## src/rtl/ex_alu_addr_mux_pkg.sv

```systemverilog
// Shared definitions for the EX-stage datapath: widths, ALU operation codes,
// next-PC select codes and the unsigned-compare decode used by the ALU.
package ex_alu_addr_mux_pkg;
  localparam int XLEN    = 32;
  localparam int ALU_NUM = 5;

  localparam logic [4:0] ALUOP_NOP   = 5'd0;
  localparam logic [4:0] ALUOP_LUI   = 5'd1;
  localparam logic [4:0] ALUOP_AUIPC = 5'd2;
  localparam logic [4:0] ALUOP_ADD   = 5'd3;
  localparam logic [4:0] ALUOP_SUB   = 5'd4;
  localparam logic [4:0] ALUOP_BNE   = 5'd5;
  localparam logic [4:0] ALUOP_BLT   = 5'd6;
  localparam logic [4:0] ALUOP_BGE   = 5'd7;
  localparam logic [4:0] ALUOP_BLTU  = 5'd8;
  localparam logic [4:0] ALUOP_BGEU  = 5'd9;
  localparam logic [4:0] ALUOP_SLT   = 5'd10;
  localparam logic [4:0] ALUOP_SLTU  = 5'd11;
  localparam logic [4:0] ALUOP_XOR   = 5'd12;
  localparam logic [4:0] ALUOP_OR    = 5'd13;
  localparam logic [4:0] ALUOP_AND   = 5'd14;
  localparam logic [4:0] ALUOP_SLL   = 5'd15;
  localparam logic [4:0] ALUOP_SRL   = 5'd16;
  localparam logic [4:0] ALUOP_SRA   = 5'd17;

  localparam logic [2:0] PCSRC_PC4  = 3'd0;
  localparam logic [2:0] PCSRC_JAL  = 3'd1;
  localparam logic [2:0] PCSRC_JALR = 3'd2;
  localparam logic [2:0] PCSRC_BEQ  = 3'd3;
  localparam logic [2:0] PCSRC_BNE  = 3'd4;
  localparam logic [2:0] PCSRC_BLT  = 3'd5;
  localparam logic [2:0] PCSRC_BGE  = 3'd6;
  localparam logic [2:0] PCSRC_SEQ  = 3'd7;

  // The less flag is unsigned only for bltu, bgeu and sltu.
  function automatic logic is_unsigned_cmp(input logic [4:0] op);
    return (op == ALUOP_BLTU) || (op == ALUOP_BGEU) || (op == ALUOP_SLTU);
  endfunction
endpackage

```

## src/rtl/ex_alu_addr_mux_if.sv

```systemverilog
// EX-stage operand and next-PC bus; master drives pipeline-register values,
// slave is the EX datapath returning operand, result, flags and next PC.
interface ex_alu_addr_mux_if;
  import ex_alu_addr_mux_pkg::*;

  logic [XLEN-1:0] A;
  logic [XLEN-1:0] RD2;
  logic [XLEN-1:0] immout;
  logic [2:0]      ALUSrc;
  logic [4:0]      ALUOp;
  logic [2:0]      PCSrc;
  logic [XLEN-1:0] result;
  logic [XLEN-1:0] PCAddr;
  logic [XLEN-1:0] OffsetAddr;
  logic            Zero_m;
  logic            less_m;
  logic [XLEN-1:0] B;
  logic [XLEN-1:0] C;
  logic            Zero;
  logic            less;
  logic [XLEN-1:0] Addr;
  logic            taken;

  modport master (
    output A, RD2, immout, ALUSrc, ALUOp, PCSrc, result, PCAddr, OffsetAddr,
           Zero_m, less_m,
    input  B, C, Zero, less, Addr, taken
  );

  modport slave (
    input  A, RD2, immout, ALUSrc, ALUOp, PCSrc, result, PCAddr, OffsetAddr,
           Zero_m, less_m,
    output B, C, Zero, less, Addr, taken
  );
endinterface

```

## src/rtl/ex_alu_addr_mux_alu_core.sv

```systemverilog
// RV32I ALU: result, zero flag and less-than flag for the EX stage.
module ex_alu_addr_mux_alu_core
  import ex_alu_addr_mux_pkg::*;
(
  input  logic [4:0]      alu_op,
  input  logic [XLEN-1:0] a,
  input  logic [XLEN-1:0] b,
  output logic [XLEN-1:0] c,
  output logic            zero,
  output logic            less
);

  logic [4:0] shamt_s;
  logic       lt_signed_s;
  logic       lt_unsigned_s;

  assign shamt_s       = b[4:0];
  assign lt_signed_s   = ($signed(a) < $signed(b));
  assign lt_unsigned_s = (a < b);

  // Operation decode; unused codes produce zero.
  always_comb begin
    c = 32'h0000_0000;
    case (alu_op)
      ALUOP_NOP:   c = 32'h0000_0000;
      ALUOP_LUI:   c = b;
      ALUOP_AUIPC,
      ALUOP_ADD:   c = a + b;
      ALUOP_SUB,
      ALUOP_BNE,
      ALUOP_BLT,
      ALUOP_BGE,
      ALUOP_BLTU,
      ALUOP_BGEU:  c = a - b;
      ALUOP_SLT:   c = {31'b0, lt_signed_s};
      ALUOP_SLTU:  c = {31'b0, lt_unsigned_s};
      ALUOP_XOR:   c = a ^ b;
      ALUOP_OR:    c = a | b;
      ALUOP_AND:   c = a & b;
      ALUOP_SLL:   c = a << shamt_s;
      ALUOP_SRL:   c = a >> shamt_s;
      ALUOP_SRA:   c = $unsigned($signed(a) >>> shamt_s);
      default:     c = 32'h0000_0000;
    endcase
  end

  // Flags derived from the result and the compare mode of the operation.
  always_comb begin
    zero = (c == 32'h0000_0000);
    if (is_unsigned_cmp(alu_op)) begin
      less = lt_unsigned_s;
    end else begin
      less = lt_signed_s;
    end
  end

endmodule

```

## src/rtl/ex_alu_addr_mux.sv

```systemverilog
// EX stage of the 5-stage RV32I pipeline: operand mux, ALU, next-PC mux and a
// clocked debug sequencer that walks the EX operands onto the 7-seg display.
module ex_alu_addr_mux
  import ex_alu_addr_mux_pkg::*;
#(
  parameter int ALU_NUM_P = ALU_NUM
)
(
  input  logic            Clk_CPU,
  input  logic            rstn,
  input  logic            dbg_en,
  ex_alu_addr_mux_if.slave bus,
  output logic [XLEN-1:0] alu_disp_data
);

  logic [2:0]      ptr_r;
  logic [2:0]      idx_s;
  logic [XLEN-1:0] slot_s;
  logic            branch_ok_s;
  logic            unused_s;

  assign unused_s = ^{bus.ALUSrc[2:1], bus.result[0]};

  // Second operand: immediate or rs2.
  always_comb begin
    if (bus.ALUSrc[0]) begin
      bus.B = bus.immout;
    end else begin
      bus.B = bus.RD2;
    end
  end

  ex_alu_addr_mux_alu_core u_alu_core (
    .alu_op (bus.ALUOp),
    .a      (bus.A),
    .b      (bus.B),
    .c      (bus.C),
    .zero   (bus.Zero),
    .less   (bus.less)
  );

  // Next-PC select; branches resolve on the flags registered in EX/MEM.
  always_comb begin
    branch_ok_s = 1'b0;
    bus.Addr    = bus.PCAddr;
    bus.taken   = 1'b0;
    case (bus.PCSrc)
      PCSRC_JAL: begin
        bus.Addr  = bus.OffsetAddr;
        bus.taken = 1'b1;
      end
      PCSRC_JALR: begin
        bus.Addr  = {bus.result[31:1], 1'b0};
        bus.taken = 1'b1;
      end
      PCSRC_BEQ: branch_ok_s = bus.Zero_m;
      PCSRC_BNE: branch_ok_s = ~bus.Zero_m;
      PCSRC_BLT: branch_ok_s = bus.less_m;
      PCSRC_BGE: branch_ok_s = ~bus.less_m;
      default:   branch_ok_s = 1'b0;
    endcase
    if (branch_ok_s) begin
      bus.Addr  = bus.OffsetAddr;
      bus.taken = 1'b1;
    end else begin
      bus.Addr  = bus.Addr;
      bus.taken = bus.taken;
    end
  end

  // Wrap the pointer before use so a full sequence restarts at slot 0.
  always_comb begin
    if (ptr_r == 3'(ALU_NUM_P)) begin
      idx_s = 3'd0;
    end else begin
      idx_s = ptr_r;
    end
    case (idx_s)
      3'd0:    slot_s = bus.A;
      3'd1:    slot_s = bus.B;
      3'd2:    slot_s = bus.C;
      3'd3:    slot_s = {31'b0, bus.Zero};
      3'd4:    slot_s = 32'hFFFF_FFFF;
      default: slot_s = 32'h0000_0000;
    endcase
  end

  // Debug sequencer state and registered display word.
  always_ff @(posedge Clk_CPU or negedge rstn) begin
    if (!rstn) begin
      ptr_r         <= 3'd0;
      alu_disp_data <= 32'h0000_0000;
    end else if (dbg_en) begin
      ptr_r         <= idx_s + 3'd1;
      alu_disp_data <= slot_s;
    end else begin
      ptr_r         <= ptr_r;
      alu_disp_data <= alu_disp_data;
    end
  end

endmodule

```

## src/flat_wrapper.sv

```systemverilog
// flat-port wrapper written by rule: the top's interface ports become plain ports
module ex_alu_addr_mux_flat import ex_alu_addr_mux_pkg::*;
#(
  parameter int ALU_NUM_P = ALU_NUM
)
  (Clk_CPU, rstn, dbg_en, alu_disp_data, bus_A, bus_RD2, bus_immout, bus_ALUSrc, bus_ALUOp, bus_PCSrc, bus_result, bus_PCAddr, bus_OffsetAddr, bus_Zero_m, bus_less_m, bus_B, bus_C, bus_Zero, bus_less, bus_Addr, bus_taken);
  ex_alu_addr_mux_if bus_i ();
  input  logic Clk_CPU;
  input  logic rstn;
  input  logic dbg_en;
  output logic [XLEN-1:0] alu_disp_data;
  input wire logic [$bits(bus_i.A)-1:0] bus_A;
  input wire logic [$bits(bus_i.RD2)-1:0] bus_RD2;
  input wire logic [$bits(bus_i.immout)-1:0] bus_immout;
  input wire logic [$bits(bus_i.ALUSrc)-1:0] bus_ALUSrc;
  input wire logic [$bits(bus_i.ALUOp)-1:0] bus_ALUOp;
  input wire logic [$bits(bus_i.PCSrc)-1:0] bus_PCSrc;
  input wire logic [$bits(bus_i.result)-1:0] bus_result;
  input wire logic [$bits(bus_i.PCAddr)-1:0] bus_PCAddr;
  input wire logic [$bits(bus_i.OffsetAddr)-1:0] bus_OffsetAddr;
  input wire logic [$bits(bus_i.Zero_m)-1:0] bus_Zero_m;
  input wire logic [$bits(bus_i.less_m)-1:0] bus_less_m;
  output wire logic [$bits(bus_i.B)-1:0] bus_B;
  output wire logic [$bits(bus_i.C)-1:0] bus_C;
  output wire logic [$bits(bus_i.Zero)-1:0] bus_Zero;
  output wire logic [$bits(bus_i.less)-1:0] bus_less;
  output wire logic [$bits(bus_i.Addr)-1:0] bus_Addr;
  output wire logic [$bits(bus_i.taken)-1:0] bus_taken;
  assign bus_i.A = bus_A;
  assign bus_i.RD2 = bus_RD2;
  assign bus_i.immout = bus_immout;
  assign bus_i.ALUSrc = bus_ALUSrc;
  assign bus_i.ALUOp = bus_ALUOp;
  assign bus_i.PCSrc = bus_PCSrc;
  assign bus_i.result = bus_result;
  assign bus_i.PCAddr = bus_PCAddr;
  assign bus_i.OffsetAddr = bus_OffsetAddr;
  assign bus_i.Zero_m = bus_Zero_m;
  assign bus_i.less_m = bus_less_m;
  assign bus_B = bus_i.B;
  assign bus_C = bus_i.C;
  assign bus_Zero = bus_i.Zero;
  assign bus_less = bus_i.less;
  assign bus_Addr = bus_i.Addr;
  assign bus_taken = bus_i.taken;
  ex_alu_addr_mux #(.ALU_NUM_P(ALU_NUM_P)) u_core (.Clk_CPU(Clk_CPU), .rstn(rstn), .dbg_en(dbg_en), .bus(bus_i), .alu_disp_data(alu_disp_data));
endmodule
```

## config.mk

```make
export PLATFORM = asap7
export DESIGN_NAME = ex_alu_addr_mux_flat
export DESIGN_NICKNAME = d
export VERILOG_FILES = /design/src/rtl/ex_alu_addr_mux_pkg.sv /design/src/rtl/ex_alu_addr_mux_if.sv /design/src/rtl/ex_alu_addr_mux_alu_core.sv /design/src/rtl/ex_alu_addr_mux.sv /design/src/flat_wrapper.sv
export SDC_FILE = /design/constraint.sdc
export NUM_CORES = 1
export LEC_CHECK = 0
export BUFFER_PORTS_ARGS = -buffer_cell BUFx2_ASAP7_75t_R
export CAP_MARGIN = 20
export CORE_MARGIN = 1
export CORE_UTILIZATION = 50
export CORNER = TC
export CTS_CLUSTER_SIZE = 28
export DETAILED_ROUTE_END_ITERATION = 7
export PLACE_DENSITY = 0.85
export RECOVER_POWER = 50
export SYNTH_ARGS = -nofsm -noshare
export SYNTH_HDL_FRONTEND = slang
export SYNTH_SLANG_ARGS = --single-unit
```

## constraint.sdc

```tcl
# times in ps, capacitances in fF
create_clock -name Clk_CPU -period 810 [get_ports Clk_CPU]
set_input_delay 81 -clock Clk_CPU [delete_from_list [all_inputs] [get_ports Clk_CPU]]
set_output_delay 81 -clock Clk_CPU [all_outputs]
set_load 1 [all_outputs]
```

# After elaboration in Yosys (flattened, before gate mapping)

Index checks and enable logic that the tools add are counted.

Flip-flop bits (word level): 35
Bits in latches: 0
Memory bits (writable): 0
Bits in read-only memories: 0
Logic and storage cells: 60
Memories kept: 0

Add/sub/neg operators: 3
Multipliers: 0
Div/mod/pow operators: 0
Order comparisons: 2
Equal/unequal tests: 28
Shift operators: 3
Mux-type cells: 10
Bitwise gates (word level): 5
Reduce and logical (&&, ||, !) cells: 7

Operators with widths:

| kind                 | number |
|---|---|
| $pmux W32 S11        | 1 |
| $pmux W32 S5         | 1 |
| $lt A32 B32 Y1       | 2 |
| $mux W32             | 2 |
| $pmux W32 S2         | 1 |
| $eq A5 B4 Y1 const B | 8 |
| $add A32 B32 Y32     | 1 |
| $and A32 B32 Y32     | 1 |
| $logic_not A32 Y1    | 1 |
| $or A32 B32 Y32      | 1 |
| $shl A32 B5 Y32      | 1 |
| $shr A32 B5 Y32      | 1 |
| $sshr A32 B5 Y32     | 1 |
| $sub A32 B32 Y32     | 1 |
| $xor A32 B32 Y32     | 1 |
| $eq A5 B3 Y1 const B | 4 |
| $eq A3 B3 Y1 const B | 5 |
| $eq A3 B2 Y1 const B | 4 |
| $eq A5 B2 Y1 const B | 2 |
| $eq A5 B5 Y1 const B | 2 |
| $eq A3 B1 Y1 const B | 2 |
| $reduce_or A6 Y1     | 1 |
| $eq A5 B1 Y1 const B | 1 |
| $pmux W1 S4          | 1 |
| other kinds (7)      | 12 |

# Longest topological paths before layout

Gate-level depths: netlist of run 1.

Depth after elaboration: 5
Gate-level depth with buffers: 23

# Modules after synthesis

A second synthesis of run 1 with hierarchy kept.

Cell total of the unflattened synthesis: 1945
Area total of the unflattened synthesis: 214.399 µm²

Modules (own cells, without submodules):

| module                   | times used | cells an instance | area each (µm²) | sequential area each (µm²) |
|---|---|---|---|---|
| ex_alu_addr_mux_alu_core | 1          | 1592              | 169.318         | 0.000 |
| ex_alu_addr_mux          | 1          | 353               | 45.081          | 13.268 |

# Worst setup path before layout of run 1

Ideal clock, no wire load.

Path type: input to output
Start: in bus_ALUSrc[0]
End: out bus_Zero
Arrival time: 668.2 ps
Required time: 729.0 ps
Setup slack: 60.8 ps
Stages on the path: 21
Cells stage by stage: BUFx6f -> NAND2x1 -> OA21x2 -> INVx2 -> BUFx2 -> BUFx3 -> BUFx2 -> BUFx2 -> AND2x2 -> FAx1 -> MAJx2 -> MAJx2 -> AO21x1 -> XNOR2x2 -> AO22x1 -> OR3x1 -> OR4x1 -> NOR3x1 -> AND5x2 -> NAND2x1 -> NOR3x1

Longest elaborated chain between the ends: 4
Elaborated cells between the ends (all ways): 13

RTL lines:

| what                                     | line                           | text |
|---|---|---|
| from (decl)                              | flat_wrapper.sv:15             | `input wire logic [$bits(bus_i.ALUSrc)-1:0] bus_ALUSrc;` |
| $mux W32 (*)                             | ex_alu_addr_mux.sv:26          | `if (bus.ALUSrc[0]) begin` |
| named net bus_B[0]                       | flat_wrapper.sv:23             | `output wire logic [$bits(bus_i.B)-1:0] bus_B;` |
| $sub A32 B32 Y32 (tied with other cells) | ex_alu_addr_mux_alu_core.sv:34 | `ALUOP_BGEU: c = a - b;` |
| $pmux W32 S11 (*)                        | ex_alu_addr_mux_alu_core.sv:24 | `case (alu_op)` |
| named net bus_C[8]                       | flat_wrapper.sv:24             | `output wire logic [$bits(bus_i.C)-1:0] bus_C;` |
| $logic_not A32 Y1 (*)                    | ex_alu_addr_mux_alu_core.sv:49 | `zero = (c == 32'h0000_0000);` |
| to (decl)                                | flat_wrapper.sv:25             | `output wire logic [$bits(bus_i.Zero)-1:0] bus_Zero;` |

The timed path passes the listed nets; every way through them passes the cells marked *.

# Final worst setup path of run 1

Start: in bus_ALUSrc[0]
End: out bus_Zero

Longest elaborated chain between the ends: 4
Elaborated cells between the ends (all ways): 13

RTL lines:

| what                                     | line |
|---|---|
| $mux W32 (*)                             | ex_alu_addr_mux.sv:26 |
| $sub A32 B32 Y32 (tied with other cells) | ex_alu_addr_mux_alu_core.sv:34 |
| $pmux W32 S11 (*)                        | ex_alu_addr_mux_alu_core.sv:24 |
| $logic_not A32 Y1 (*)                    | ex_alu_addr_mux_alu_core.sv:49 |

Every way passes the cells marked *; elsewhere a longest branch is shown, timed or not.

==> results.cfg, run 1 <==
[die]
die_area_um2 = 496
core_um2 = 405
rows = 74
die_h_um = 22.3
start_util = 0.508
io_pins = 339
dieWidth_um = 22.3

[setup_path]
start_kind = input pin
crit_path_max_fanout = 49
r2r_slack_ps = 424
end_kind = output pin
cp.arrival_ps = 697
worstPathRequired_ps = 729
critPathKind = in -> out

[cells_and_area]
insertedDiodeCount = 0
drive_gt1_frac = 0.482
regArea_um2 = 13.3
fin_util = 0.559
multiInputGateArea_um2 = 172
area_delta_synth_final_pct = 9.91
final_nets = 2311
fillers = 2093

[detailed_routing]
avgViaCountPerCell = 9.97
dr_wl_m4_um = 1710
initialDrtViolationCount = 953
ant_nets = 0
m2Wirelength_um = 2010
routed-via-count = 22433
wl_m3_um = 3510
firstDrtPassIters = 6
drc = 0
drt_wl_total_um = 7730
avgRoutedWirePerCell_um = 3.43

[timing]
slew_headroom = 0.217
grt_setup_unrepaired = no
setup_viol = 0
period_needed_ps = 778
fin_setup_tns_ps = 0
fin_skew_ps = 4.09
max_freq_mhz = 1290
timing.final.ws_setup_ps = 31.8
hold_violations = 0
tightest_slew_ps = 251
post-route-period-util = 0.961
drv_slew = 0

[job]
max-cap-violations = 0

[synthesis]
avgSynthCellArea_um2 = 0.110
ys_types = 49
ys_ff_latch = 35
ys_seq_area_frac = 0.0645
synthArstFlopShare = 1.00
synth_area_um2 = 206
ys.flop_type = DFFASRHQNx1
netlist_instances = 1871
yosys_warnings = 1

[clock_network]
hold_buffers = 0
clock_latency_ps = 59
post_cts_resized = 0
cts_setup_buffers = 0
cts_buffer_depth = 2
cts-root-buf = BUFx4
cts_tree = built
clkTransAtPathRegs_ps = 24
clock_sinks = 35
htree_num_levels = 2
cts_buffers = 5

[power]
p_comb_frac = 0.802
switchingPower_w = 0.000331
swShare = 0.468
p_int_w = 0.000376
seq_power_share = 0.141
peakVddDrop_mv = 2.34
power_density_mw_per_mm2 = 3130
p_leak_nw = 173
pwr-share-clk = 0.056
finalPower_w = 0.000706

[global_route]
grt_pass1_wl_um = 11000
grt_pass1_vias = 18881
grtUsageTotal = 0.175
grt_max_degree = 77
gr-total-overflow = 0

[placed_design]
gp_congestion = 0.770
numPortBuffers = 335
pre_cts_slack_ps = 72.5
dpl.hpwl_um = 6160

[min_path]
holdCritPathClass = in -> async

[outcome]
status = completed
## logic make-up (layout without fill, tap and decap cells)
family / count (synthesis) / after routing / share of synthesized area
other cells: 1 / 35 / 0.000213
xor+xnor: 81 / 81 / 0.0632
flops: 35 / 35 / 0.0645
buf+inv: 314 / 511 / 0.0975
simple gates: 507 / 507 / 0.227
fa+ha+maj: 54 / 54 / 0.0352
compound gates: 879 / 879 / 0.513
## cell usage after synthesis, types with 2 or more instances
cell,count,share of area
AO222x2,3,0.0026
AOI22x1,20,0.014
AO32x1,45,0.026
BUFx4f,2,0.0011
AO31x2,7,0.0079
OA221x2,5,0.0057
AND5x1,8,0.0045
OA211x2,111,0.063
OA222x2,2,0.0017
NOR2x1,31,0.013
AO221x1,104,0.074
NAND2x1,73,0.031
INVx3,4,0.0014
BUFx3,11,0.0047
NAND3x1,6,0.0047
AND3x1,79,0.034
BUFx2,160,0.057
AOI211x1,26,0.022
INVx1,119,0.025
MAJx2,52,0.033
AO22x1,24,0.015
NOR3x1,9,0.0070
OAI22x1,10,0.0071
BUFx6f,5,0.0035
XNOR2x2,76,0.059
OAI21x1,20,0.011
DFFASRHQNx1,35,0.065
OR5x1,3,0.0017
AND2x2,148,0.063
OA33x2,3,0.0021
OA21x2,105,0.052
FAx1,2,0.0020
XOR2x2,5,0.0039
OR3x1,50,0.021
AO211x2,31,0.035
OR4x1,16,0.0079
AND4x1,30,0.015
AO21x1,285,0.12
AOI221x1,7,0.0069
OR2x2,52,0.022
OA22x2,28,0.020
INVx2,12,0.0034
AOI21x1,41,0.023
## layout make-up
type / instances / share of cell area
inverter: 135 / 0.0267
multi-input combinational: 1521 / 0.762
sequential: 35 / 0.0587
timing repair buffer: 368 / 0.122
clock inverter: 1 / 0.000387
tap: 148 / 0.0191
tie: 35 / 0.00677
clock buffer: 7 / 0.00381
## placed cells by master, fill, tap and decap left out, types with 41 or more instances in the layout
cell and n:
BUFx2 340, AO32x1 45, AND3x1 79, AO221x1 104
AO21x1 285, OR2x2 52, AND2x2 148, NAND2x1 73
AOI21x1 41, OA211x2 111, INVx1 129, OA21x2 105
XNOR2x2 76, OR3x1 50, MAJx2 52
## worst paths after layout
check | start | end | cells after the start
worst max-delay path | bus_ALUSrc[0] | bus_Zero | 17
worst min-delay path | rstn | u_core.alu_disp_data[24]$_DFFE_PN0P_ | 1
worst max register to register | u_core.ptr_r[0]$_DFFE_PN0P_ | u_core.alu_disp_data[5]$_DFFE_PN0P_ | 5
worst min register to register | u_core.alu_disp_data[24]$_DFFE_PN0P_ | u_core.alu_disp_data[24]$_DFFE_PN0P_ | 2
max in group asynchronous | rstn | u_core.alu_disp_data[18]$_DFFE_PN0P_ | 1
min in group Clk_CPU | u_core.alu_disp_data[24]$_DFFE_PN0P_ | u_core.alu_disp_data[24]$_DFFE_PN0P_ | 2
## stage by stage
step                hold WS [ps]  area, um2  instances
floorplan                   59.8        207       1905
global placement            71.4        225       2242
detailed placement          72.1        225       2242
CTS                         49.5        226       2250
global route                48.2        226       2250
finish                      47.2        226       2250
## power by group through the flow
stage	Combinational [W]	Sequential [W]	Clock [W]
after floorplan	0.000439	0.000100	0
after global placement	0.000549	0.000101	0
after detailed placement	0.000554	0.000102	0
after CTS	0.000556	0.000100	0.0000397
after global routing	0.000579	0.000101	0.0000408
final	0.000567	0.0000999	0.0000397
## state kept, by name (all words and copies together), names as in the netlist
register,flops
u_core.ptr_r,3
u_core.alu_disp_data,32
## worst max-delay path, cell delays in order
cell	delay (ps)
BUFx2	30
BUFx2	66
NAND2x1	44
OA21x2	42
INVx2	27
XNOR2x2	43
AND2x2	31
AND3x1	35
AO221x1	43
AO221x1	32
NOR2x1	18
AOI21x1	17
AND3x1	32
AND5x1	49
NAND3x1	15
NOR3x1	16
BUFx2	23
## metal layers
metal	global-route usage	vias to the layer above	share of wire
M1	-	7528	-
M2	0.358	11249	0.26
M3	0.344	3071	0.45
M4	0.0983	529	0.22
M5	0.0511	50	0.055
M6	0	6	0.0050
M7	0.00540	-	0.0035
(Power assumes the default switching activity.)
==> run 2, diff against run 1 <==
==> constraint.sdc (replaced) <==
# times in ps, capacitances in fF
create_clock -name Clk_CPU -period 920 [get_ports Clk_CPU]
set_input_delay 138 -clock Clk_CPU [delete_from_list [all_inputs] [get_ports Clk_CPU]]
set_output_delay 138 -clock Clk_CPU [all_outputs]
set_load 1 [all_outputs]
==> results.cfg, run 2 (synthesis gave the netlist of run 1 again) <==
[outcome]
status = completed

[detailed_routing]
firstDrtPassIters = 5
routed-via-count = 22465
ant_nets = 0
avgViaCountPerCell = 9.99
avgRoutedWirePerCell_um = 3.43
drc = 0
drt_wl_total_um = 7720
initialDrtViolationCount = 868

[job]
max-cap-violations = 0

[cells_and_area]
drive_gt1_frac = 0.482
insertedDiodeCount = 0
reg_top3 = u_core.alu_disp_data (32), u_core.ptr_r (3)
area_delta_synth_final_pct = 9.85
largest_reg_flops = 32
fillers = 2083
final_cell_mix = BUFx2 (339), AO21x1 (285), AND2x2 (148)
final_common_cell = BUFx2
final_nets = 2310
fin_cells = 2248
regMostFlops = u_core.alu_disp_data

[setup_path]
worstPathRequired_ps = 782
r2r_slack_ps = 538
end_kind = output pin
r2r_end = u_core.alu_disp_data[2]$_DFFE_PN0P_
cp.arrival_ps = 753
start_kind = input pin
worstRegToRegCells = 5
crit_path_max_fanout = 44
reg2reg_from = u_core.ptr_r[0]$_DFFE_PN0P_
critPathKind = in -> out

[power]
finalPower_w = 0.000621
peakVddDrop_mv = 2.19
power_density_mw_per_mm2 = 2750
p_leak_nw = 173

[clock_network]
clock_latency_ps = 59
clkTransAtPathRegs_ps = 24
cts-root-buf = BUFx4
post_cts_resized = 0
hold_buffers = 0
cts_tree = built
htree_num_levels = 2
cts_setup_buffers = 0
cts_buffers = 5
cts_buffer_depth = 2
clock_sinks = 35

[die]
core_um2 = 405
die_h_um = 22.3
die_area_um2 = 496
dieWidth_um = 22.3
rows = 74
io_pins = 339
start_util = 0.508

[global_route]
grtUsageTotal = 0.176
grt_pass1_vias = 18966
grt_max_degree = 55
gr-total-overflow = 0
grt_pass1_wl_um = 11100

[min_path]
min_to = u_core.alu_disp_data[31]$_DFFE_PN0P_
min_path_cells = 2
worstHoldStart = u_core.alu_disp_data[31]$_DFFE_PN0P_
holdCritPathClass = reg -> reg

[placed_design]
dpl.hpwl_um = 6170
numPortBuffers = 335
place_inst = 2241
gp_congestion = 0.775

[timing]
setup_viol = 0
fin_setup_tns_ps = 0
grt_setup_unrepaired = no
hold_violations = 0
drv_slew = 0
max_freq_mhz = 1120
fin_skew_ps = 4.45
period_needed_ps = 891
post-route-period-util = 0.968
slew_headroom = 0.209
tightest_slew_ps = 253
run 2: changes by cell type in the layout (fill, tap and decap cells not counted), sizes merged:
| cell | previous run | this run |
|---|---|---|
| BUF | 375 | 374 |
| INV | 136 | 135 |
run 2: how the worst max path moves through the flow:
| stage | depth (start not counted) | from | endpoint | slack, ps |
|---|---|---|---|---|
| floorplan | 21 | bus_ALUSrc[0] | bus_Zero | 57 |
| global placement | 17 | bus_ALUSrc[0] | bus_Zero | 64 |
| detailed placement | 17 | bus_ALUSrc[0] | bus_Zero | 58 |
| CTS | 17 | bus_ALUSrc[0] | bus_Zero | 57 |
| global route | 17 | bus_ALUSrc[0] | bus_Zero | 16 |
| finish | 17 | bus_ALUSrc[0] | bus_Zero | 29 |
run 2: final cells by class:
| class | instances | area (um2) | area share |
|---|---|---|---|
| flip-flops and latches | 35 | 13.3 | 0.0587 |
| multi-input cells | 1521 | 172 | 0.763 |
| clock buffers | 7 | 0.889 | 0.00394 |
| repair buffers | 367 | 27.6 | 0.122 |
| well taps | 148 | 4.32 | 0.0191 |
| tie cells | 35 | 1.53 | 0.00678 |
| inverters | 135 | 6.05 | 0.0268 |
run 2: where the power goes:
part	total [W]	switching (W)	internal (W)
Sequential	0.0000878	0.00000965	0.0000781
Clock	0.0000347	0.0000167	0.0000180
Combinational	0.000498	0.000263	0.000235
run 2: worst max-delay path, stage by stage:
cell     delay [ps]
BUFx2            37
BUFx2            71
NAND2x1          42
OA21x2           41
INVx2            27
XNOR2x2          43
AND2x2           32
AND3x1           35
AO221x1          42
AO221x1          32
NOR2x1           19
AOI21x1          17
AND3x1           31
AND5x1           49
NAND3x1          15
NOR3x1           16
BUFx2            22
run 2: through the flow:
step	setup slack [ps]	utilization	hold WS, ps	area, um2
after floorplan	56.8	-	69.0	207
after global placement	63.5	0.557	71.5	225
after detailed placement	57.7	0.557	71.8	225
after CTS	56.7	0.559	71.6	226
after global routing	15.6	0.558	73.3	226
final	29.1	0.558	71.3	226
run 2: per-layer routing:
| metal | global-route usage | wire length, um |
|---|---|---|
| M3 | 0.341 | 3480 |
| M7 | 0.00326 | 16 |
| M5 | 0.0535 | 430 |
| M2 | 0.365 | 2040 |
| M6 | 0.00797 | 71 |
| M4 | 0.0917 | 1680 |
==> run 3, diff against run 2 <==
- BUFFER_PORTS_ARGS: -buffer_cell BUFx2_ASAP7_75t_R -> default
- DONT_BUFFER_PORTS: default -> 1
- PLACE_DENSITY: 0.85 -> 0.78
==> results.cfg, run 3 (synthesis gave the netlist of run 1 again) <==
[global_route]
grt_max_degree = 98
grt.busiest_layer = M2
gr-total-overflow = 0
grt_use_m3 = 0.319
grt_pass1_wl_um = 10500
grtUsagem4 = 0.110
grt_pass1_vias = 17319
grtUsageTotal = 0.169
m2_usage = 0.346

[setup_path]
cp.arrival_ps = 747
crit_path_max_fanout = 97
end_kind = output pin
worstPathRequired_ps = 782
crit_start = bus_ALUSrc[0]
critPathKind = in -> out
worstRegToRegCells = 5
start_kind = input pin
reg2reg_from = u_core.ptr_r[0]$_DFFE_PN0P_

[detailed_routing]
firstDrtPassIters = 5
ant_nets = 0
avgViaCountPerCell = 11.0
avgRoutedWirePerCell_um = 3.92
drc = 0
initialDrtViolationCount = 871
routed-via-count = 20905
drt_wl_total_um = 7470

[placed_design]
gp_congestion = 0.726
placed_cell_area_um2 = 200
dpl.hpwl_um = 5890
numPortBuffers = 0

[clock_network]
clock_sinks = 35
cts_buffer_depth = 2
clock_latency_ps = 59
cts_buffers = 5
cts_tree = built
clkTransAtPathRegs_ps = 25
cts_setup_buffers = 0
cts-root-buf = BUFx4
hold_buffers = 0
htree_num_levels = 2
post_cts_resized = 0

[cells_and_area]
largest_reg_flops = 32
area_delta_synth_final_pct = -2.55
design_area_um2 = 200
final_cell_mix = AO21x1 (285), AND2x2 (148), INVx1 (131)
final_nets = 1965
reg_top3 = u_core.alu_disp_data (32), u_core.ptr_r (3)
insertedDiodeCount = 0
final_common_cell = AO21x1
drive_gt1_frac = 0.379
fillers = 2150
regMostFlops = u_core.alu_disp_data

[power]
p_leak_nw = 148
swShare = 0.475
switchingPower_w = 0.000261
seq_power_share = 0.160
p_comb_frac = 0.780
pwr-share-clk = 0.060
p_int_w = 0.000288
power_density_mw_per_mm2 = 2740
peakVddDrop_mv = 1.78

[timing]
grt_setup_unrepaired = no
tightest_slew_ps = 249
period_needed_ps = 885
post-route-period-util = 0.962
drv_slew = 0
fin_setup_tns_ps = 0
hold_violations = 0
setup_viol = 0
fin_skew_ps = 4.52
slew_headroom = 0.220
max_freq_mhz = 1130

[min_path]
holdCritPathClass = in -> async

[die]
die_h_um = 22.3
io_pins = 339
core_um2 = 405
rows = 74
start_util = 0.508
dieWidth_um = 22.3
die_area_um2 = 496

[outcome]
status = completed

[job]
max-cap-violations = 0
-- run 3: metal layers --
| metal | wire, um | vias to the layer above |
|---|---|---|
| M2 | 1940 | 10593 |
| M7 | 7 | - |
| M4 | 1780 | 449 |
| M5 | 449 | 34 |
| M3 | 3270 | 2990 |
| M1 | - | 6835 |
| M6 | 31 | 4 |
-- run 3: per-stage QoR --
stage	hold WS, ps	cells	power, W	setup WS (ps)	util
after global placement	70.8	1896	0.000504	52.7	0.494
after floorplan	69.0	1905	0.000475	56.8	-
after global routing	49.0	1904	0.000562	30.6	0.495
after detailed placement	73.2	1896	0.000508	50.7	0.494
after CTS	51.0	1904	0.000541	48.3	0.496
final	51.0	1904	0.000549	34.9	0.495
-- run 3: cell type report --
cell class | count | area, um2 | share of cell area
multi-input combinational | 1521 | 172 | 0.860
sequential | 35 | 13.3 | 0.0662
inverter | 135 | 5.99 | 0.0299
tap | 148 | 4.32 | 0.0215
timing repair buffer | 22 | 2.14 | 0.0107
tie | 35 | 1.53 | 0.00764
clock buffer | 7 | 0.787 | 0.00393
clock inverter | 1 | 0.0875 | 0.000436
-- run 3: worst max-delay path, stage by stage --
cell and delay, ps:
INVx2 40, AOI21x1 57, INVx3 66, NAND2x1 65, BUFx3 47, OA22x2 30
OA211x2 38, AO21x1 28, AO221x1 38, OR3x1 43, OR4x1 43, NOR3x1 19
AND5x2 47, NAND2x1 14, NOR3x1 17
-- run 3: power by group through the flow --
stage	registers (W)	clock network [W]	logic (W)
after global placement	0.0000890	0	0.000415
after CTS	0.0000881	0.0000331	0.000420
after detailed placement	0.0000895	0	0.000419
after floorplan	0.0000880	0	0.000387
after global routing	0.0000893	0.0000343	0.000439
final	0.0000881	0.0000330	0.000428
-- run 3: path summary, 6_finish.rpt --
check                      slack [ps]                                    to
min in group Clk_CPU               73  u_core.alu_disp_data[28]$_DFFE_PN0P_
max reg2reg                       543   u_core.alu_disp_data[2]$_DFFE_PN0P_
min reg2reg                        73  u_core.alu_disp_data[28]$_DFFE_PN0P_
max in group asynchronous         851  u_core.alu_disp_data[18]$_DFFE_PN0P_
max                                35                              bus_Zero
min                                51  u_core.alu_disp_data[31]$_DFFE_PN0P_
